File: src/rtl/debug_unit_controller_pkg.sv
// Shared command-protocol definitions for the debug unit: opcodes, state codes and field positions.
// Also consumed by the transmit-side dump formatter and the host script generator.
package debug_unit_controller_pkg;

    localparam int CMD_WIDTH    = 32;
    localparam int OPCODE_MSB   = 31;
    localparam int OPCODE_LSB   = 24;
    localparam int ARG_MSB      = 15;
    localparam int ARG_LSB      = 0;
    localparam int OPCODE_WIDTH = OPCODE_MSB - OPCODE_LSB + 1;
    localparam int ARG_WIDTH    = ARG_MSB - ARG_LSB + 1;

    typedef logic [OPCODE_WIDTH-1:0] opcode_t;
    typedef logic [ARG_WIDTH-1:0]    arg_t;

    localparam opcode_t OP_LOAD = 8'h01;
    localparam opcode_t OP_RUN  = 8'h02;
    localparam opcode_t OP_STEP = 8'h03;
    localparam opcode_t OP_DUMP = 8'h04;

    // Encodings are visible on the debug LEDs, so they are fixed explicitly.
    typedef enum logic [2:0] {
        ST_IDLE      = 3'd0,
        ST_LOAD      = 3'd1,
        ST_RUN       = 3'd2,
        ST_STEP      = 3'd3,
        ST_DUMP_WAIT = 3'd4
    } dbg_state_e;

    function automatic opcode_t cmd_opcode(input logic [CMD_WIDTH-1:0] word);
        return word[OPCODE_MSB:OPCODE_LSB];
    endfunction

    function automatic arg_t cmd_arg(input logic [CMD_WIDTH-1:0] word);
        return word[ARG_MSB:ARG_LSB];
    endfunction

endpackage

File: src/rtl/debug_unit_controller.sv
// Debug command sequencer: decodes received words, loads instruction memory,
// gates the CPU clock enable for run/step and requests a dump after each stop.
module debug_unit_controller
    import debug_unit_controller_pkg::*;
#(
    parameter int DATA_WIDTH      = 32,
    parameter int IMEM_ADDR_WIDTH = 8
) (
    input  logic                       i_clk,
    input  logic                       i_reset,
    input  logic [DATA_WIDTH-1:0]      i_word,
    input  logic                       i_word_valid,
    input  logic                       i_cpu_halt,
    input  logic                       i_dump_done,
    output logic                       o_imem_wr_en,
    output logic [IMEM_ADDR_WIDTH-1:0] o_imem_wr_addr,
    output logic [DATA_WIDTH-1:0]      o_imem_wr_data,
    output logic                       o_cpu_enable,
    output logic                       o_cpu_flush,
    output logic                       o_dump_req,
    output logic                       o_cmd_error,
    output logic [2:0]                 o_state
);

    typedef logic [ARG_WIDTH:0]           load_len_t;
    typedef logic [IMEM_ADDR_WIDTH-1:0]   addr_t;

    localparam load_len_t MAX_LOAD_WORDS = load_len_t'(2 ** IMEM_ADDR_WIDTH);
    localparam addr_t     ADDR_ONE       = addr_t'(1);

    dbg_state_e              state, state_nxt;
    addr_t                   addr_cnt, addr_cnt_nxt;
    addr_t                   last_addr, last_addr_nxt;
    logic                    wr_en_nxt;
    addr_t                   wr_addr_nxt;
    logic [DATA_WIDTH-1:0]   wr_data_nxt;
    logic                    enable_nxt;
    logic                    flush_nxt;
    logic                    dump_nxt;
    logic                    error_nxt;
    opcode_t                 opcode;
    arg_t                    arg;
    arg_t                    arg_minus_one;

    assign opcode        = cmd_opcode(i_word);
    assign arg           = cmd_arg(i_word);
    assign arg_minus_one = arg - arg_t'(1);
    assign o_state       = state;

    always_comb begin
        // NOTE: every signal driven here gets a default first, so no path can infer a latch.
        state_nxt     = state;
        addr_cnt_nxt  = addr_cnt;
        last_addr_nxt = last_addr;
        wr_en_nxt     = 1'b0;
        wr_addr_nxt   = o_imem_wr_addr;
        wr_data_nxt   = o_imem_wr_data;
        flush_nxt     = 1'b0;
        dump_nxt      = 1'b0;
        error_nxt     = 1'b0;

        case (state)
            ST_IDLE: begin
                if (i_word_valid) begin
                    case (opcode)
                        OP_LOAD: begin
                            if ({1'b0, arg} > MAX_LOAD_WORDS) begin
                                error_nxt = 1'b1;
                            end else if (arg != '0) begin
                                // Storing N-1 keeps the full-depth load inside the address width.
                                last_addr_nxt = arg_minus_one[IMEM_ADDR_WIDTH-1:0];
                                addr_cnt_nxt  = '0;
                                flush_nxt     = 1'b1;
                                state_nxt     = ST_LOAD;
                            end
                        end
                        OP_RUN, OP_STEP: begin
                            if (i_cpu_halt) begin
                                dump_nxt  = 1'b1;
                                state_nxt = ST_DUMP_WAIT;
                            end else begin
                                state_nxt = (opcode == OP_RUN) ? ST_RUN : ST_STEP;
                            end
                        end
                        OP_DUMP: begin
                            dump_nxt  = 1'b1;
                            state_nxt = ST_DUMP_WAIT;
                        end
                        default: error_nxt = 1'b1;
                    endcase
                end
            end
            ST_LOAD: begin
                if (i_word_valid) begin
                    wr_en_nxt    = 1'b1;
                    wr_addr_nxt  = addr_cnt;
                    wr_data_nxt  = i_word;
                    addr_cnt_nxt = addr_cnt + ADDR_ONE;
                    if (addr_cnt == last_addr) begin
                        state_nxt = ST_IDLE;
                    end
                end
            end
            ST_RUN: begin
                if (i_cpu_halt) begin
                    dump_nxt  = 1'b1;
                    state_nxt = ST_DUMP_WAIT;
                end
            end
            ST_STEP: begin
                dump_nxt  = 1'b1;
                state_nxt = ST_DUMP_WAIT;
            end
            ST_DUMP_WAIT: begin
                if (i_dump_done) begin
                    state_nxt = ST_IDLE;
                end
            end
            default: state_nxt = ST_IDLE;
        endcase

        // Enable is a pure function of the state being entered, so it is registered alongside it.
        enable_nxt = (state_nxt == ST_RUN) || (state_nxt == ST_STEP);
    end

    always_ff @(posedge i_clk or posedge i_reset) begin
        if (i_reset) begin
            state          <= ST_IDLE;
            addr_cnt       <= '0;
            last_addr      <= '0;
            o_imem_wr_en   <= 1'b0;
            o_imem_wr_addr <= '0;
            o_imem_wr_data <= '0;
            o_cpu_enable   <= 1'b0;
            o_cpu_flush    <= 1'b0;
            o_dump_req     <= 1'b0;
            o_cmd_error    <= 1'b0;
        end else begin
            // NOTE: non-blocking assignments so every register samples pre-edge values.
            state          <= state_nxt;
            addr_cnt       <= addr_cnt_nxt;
            last_addr      <= last_addr_nxt;
            o_imem_wr_en   <= wr_en_nxt;
            o_imem_wr_addr <= wr_addr_nxt;
            o_imem_wr_data <= wr_data_nxt;
            o_cpu_enable   <= enable_nxt;
            o_cpu_flush    <= flush_nxt;
            o_dump_req     <= dump_nxt;
            o_cmd_error    <= error_nxt;
        end
    end

endmodule

File: config.mk
export PLATFORM = asap7
export DESIGN_NAME = debug_unit_controller
export DESIGN_NICKNAME = d
export VERILOG_FILES = /design/src/rtl/debug_unit_controller_pkg.sv /design/src/rtl/debug_unit_controller.sv
export SDC_FILE = /design/constraint.sdc
export NUM_CORES = 1
export LEC_CHECK = 0
export CAP_MARGIN = 20
export CORE_ASPECT_RATIO = 1.2
export CORE_UTILIZATION = 57
export CORNER = BC
export CTS_CLUSTER_DIAMETER = 25
export DETAILED_ROUTE_END_ITERATION = 12
export DONT_BUFFER_PORTS = 1
export GPL_TIMING_DRIVEN = 0
export PLACE_DENSITY = 0.82
export SLEW_MARGIN = 40
export SYNTH_ARGS = -nofsm -noshare
export SYNTH_HDL_FRONTEND = slang
export SYNTH_SLANG_ARGS = --single-unit
File: constraint.sdc
# times in ps, capacitances in fF
create_clock -name i_clk -period 200 [get_ports i_clk]
set_input_delay 20 -clock i_clk [delete_from_list [all_inputs] [get_ports i_clk]]
set_output_delay 20 -clock i_clk [all_outputs]
set_load 10 [all_outputs]
==> metrics.txt <==
outcome=completed; Register Area=~24 um^2; synthesized area=46.0 um^2; IO buf count=0; CP Class=flop to flop; die extent in y=11.8 um; die area=121 um^2; worst-skew pair later-pin latency=45 ps; asr flop ratio synth=1.00; startpoint types=flop; Synth warnings=1; GR peak layer=M3; Setup Viol. Count Final=0; critical path required time=232 ps; Hold Vio Cnt, Final=0; Core ar.=roughly 80 um^2; fin. max-slew vios=0; total CTS buffers=9; vias in the first global route=3448; post-route ant nets=0; Worst slew margin=0.775; Initial Util=0.580; die width=10.2 um; DR pass1 iterations=4; maxcap violations=0; RSZ-0062 raised after global routing=yes; clk slew on worst S/H paths=23 ps; worst stage delay on the critical path=52 ps; area grow syn2layout=32.4%; Worst Path Max Fanout=10; DRC=0; fin crit period=197 ps; Clock Tree Buf Depth=2; sequential share of the synthesized area=0.519; Tot GR Track Use=0.102; post-route insts no fill=569; critical-path cell list=NAND2x1 -> NOR3x1 -> OA211x2 -> BUFx6f -> NAND2x2 -> BUFx6f -> OA211x2; HPWL after detailed placement=641 um; via count=3447; GRT overflow=0; worst ir drop on vdd=approximately 5 mV; GR Util M3=0.221; worst slew pin tran=72.1 ps; Pleak=between 0.03 and 0.04 uW; synthesized netlist cell count=311; Global Route M4 Usage=0.0315; number of I/O pins=85; clk_skew=approximately 3.8 ps; leading cell type in the layout, fill and taps excluded=BUFx2; CP endpoint kind=flop; 1st-iter DRT viols=32; post-synth cell types=30; post-route cell area=between 60 and 70 um^2; fill cell count=350; worst min path class=primary input to flop; multi-input logic area=18.3 um^2; main flop type after synthesis=DFFASRHQNx1; most frequent cells in the layout=BUFx2, DFFASRHQNx1, TIEHIx1; share of cells above drive strength 1=0.437; Cell Pwr Density=15100 nW/um^2; M2 usage=0.203; first-pass GRT wire length=between 1500 and 2000 um; WL/cell=~1.7 um; Tcrit/Tclk final=0.985; # H-tree levels=3; fmax=5080 MHz; ANT cells=0; synthesized area per cell=0.148 um^2; FP Rows=36; placed cell count=447; Crit-path slowest cell=DFFASRHQNx1; CTS tree=built; CTS sink count=63; Post-Place Cell Area=51.4 um^2; drt total wl=about 950 um; largest net degree at the start of global routing=23; nets@finish=529; vias per cell=roughly 6.1; final RePlAce weighted congestion=0.556; synthesized flop and latch total=63; Worst EP arrival=about 230 ps; Root Buffer Master=BUFx2
==> layer usage <==
metal / part of all wire / wire, um
M2: 0.31 / 294
M6: 0 / 0
M3: 0.53 / 498
M4: 0.11 / 104
M7: 0 / 0
M5: 0.053 / 50
==> kinds of logic after synthesis <==
family / share of synthesized area
DFF: 0.519
and+or+nand+nor: 0.186
xor gates and xnor gates: 0.0453
other: 0.000951
AOI/OAI and AO/OA: 0.165
buffers and inverters: 0.0834
==> state kept, by name, indices dropped and copies added, names as in the netlist <==
signal          count
addr_cnt            8
last_addr           8
o_cmd_error         1
o_cpu_enable        1
o_cpu_flush         1
o_dump_req          1
o_imem_wr_addr      8
o_imem_wr_data     32
o_imem_wr_en        1
o_state             2
==> worst max-delay path: cells and delay by family, from the launching register on <==
family                 cells  cell delay (ps)
and+or+nand+nor            3               50
buffers and inverters      2               31
DFF                        1               52
AOI/OAI and AO/OA          2               50
==> synth_stat cells (all sizes together) (8+ instances only) <==
master / n / area, um^2
XOR2: 12 / 1.92
DFFASRHQN: 63 / 23.9
OR2: 13 / 1.17
OA21: 41 / 4.18
OR3: 10 / 0.919
OR4: 9 / 0.933
AOI21: 10 / 1.17
OAI21: 8 / 0.933
NAND2: 35 / 3.12
BUF: 13 / 1.21
INV: 60 / 2.62
==> per-stage QoR <==
step	hold slack [ps]	utilization	power [uW]	worst slack (ps)	TNS [ps]
final	2.55	0.768	917	3.07	0
after global routing	0.480	0.768	939	-1.63	-1.87
after CTS	0.598	0.758	911	0.300	0
after detailed placement	23.2	0.649	586	-12.1	-106
after global placement	25.0	0.641	582	-9.95	-85.5
after floorplan	24.9	-	573	1.09	0
==> power breakdown <==
group	total (uW)	switching (uW)	internal, uW	leakage, uW
Sequential	404	13.4	391	0.00755
Clock	291	178	113	0.000924
Combinational	221	138	83.2	0.0251
Total	917	329	587	0.0336
==> repair_timing <==
| item | 4_1_cts | 5_1_grt |
|---|---|---|
| hold buffers | 88 | 5 |
| pin swaps | 1 | 3 |
| gates resized for setup | 4 | 3 |
| setup endpoints to repair | 34 | 25 |
| endpoints found under the hold margin | 69 | 5 |
| setup buffers | 9 | 4 |
==> final cells by class <==
type,instances,area share
clock buffers,11,0.0158
flip-flops and latches,63,0.392
multi-input cells,174,0.300
well taps,72,0.0345
tie cells,63,0.0452
inverters,60,0.0436
plain buffers,13,0.0215
clock inverters,5,0.00622
repair buffers,108,0.141
==> path summary, 6_finish.rpt <==
path                            depth (start not counted)            endpoint  slack, ps               from
worst min register to register                          1   o_imem_wr_addr[0]         40  o_imem_wr_addr[0]
worst max register to register                          7         addr_cnt[1]          3         o_state[0]
worst min-delay path                                    3   o_imem_wr_data[3]          3          i_word[3]
worst max-delay path                                    7         addr_cnt[1]          3         o_state[0]
max in group asynchronous                               6        last_addr[3]        149            i_reset
min in group asynchronous                               5  o_imem_wr_data[28]         10            i_reset
(Power assumes the default switching activity.)
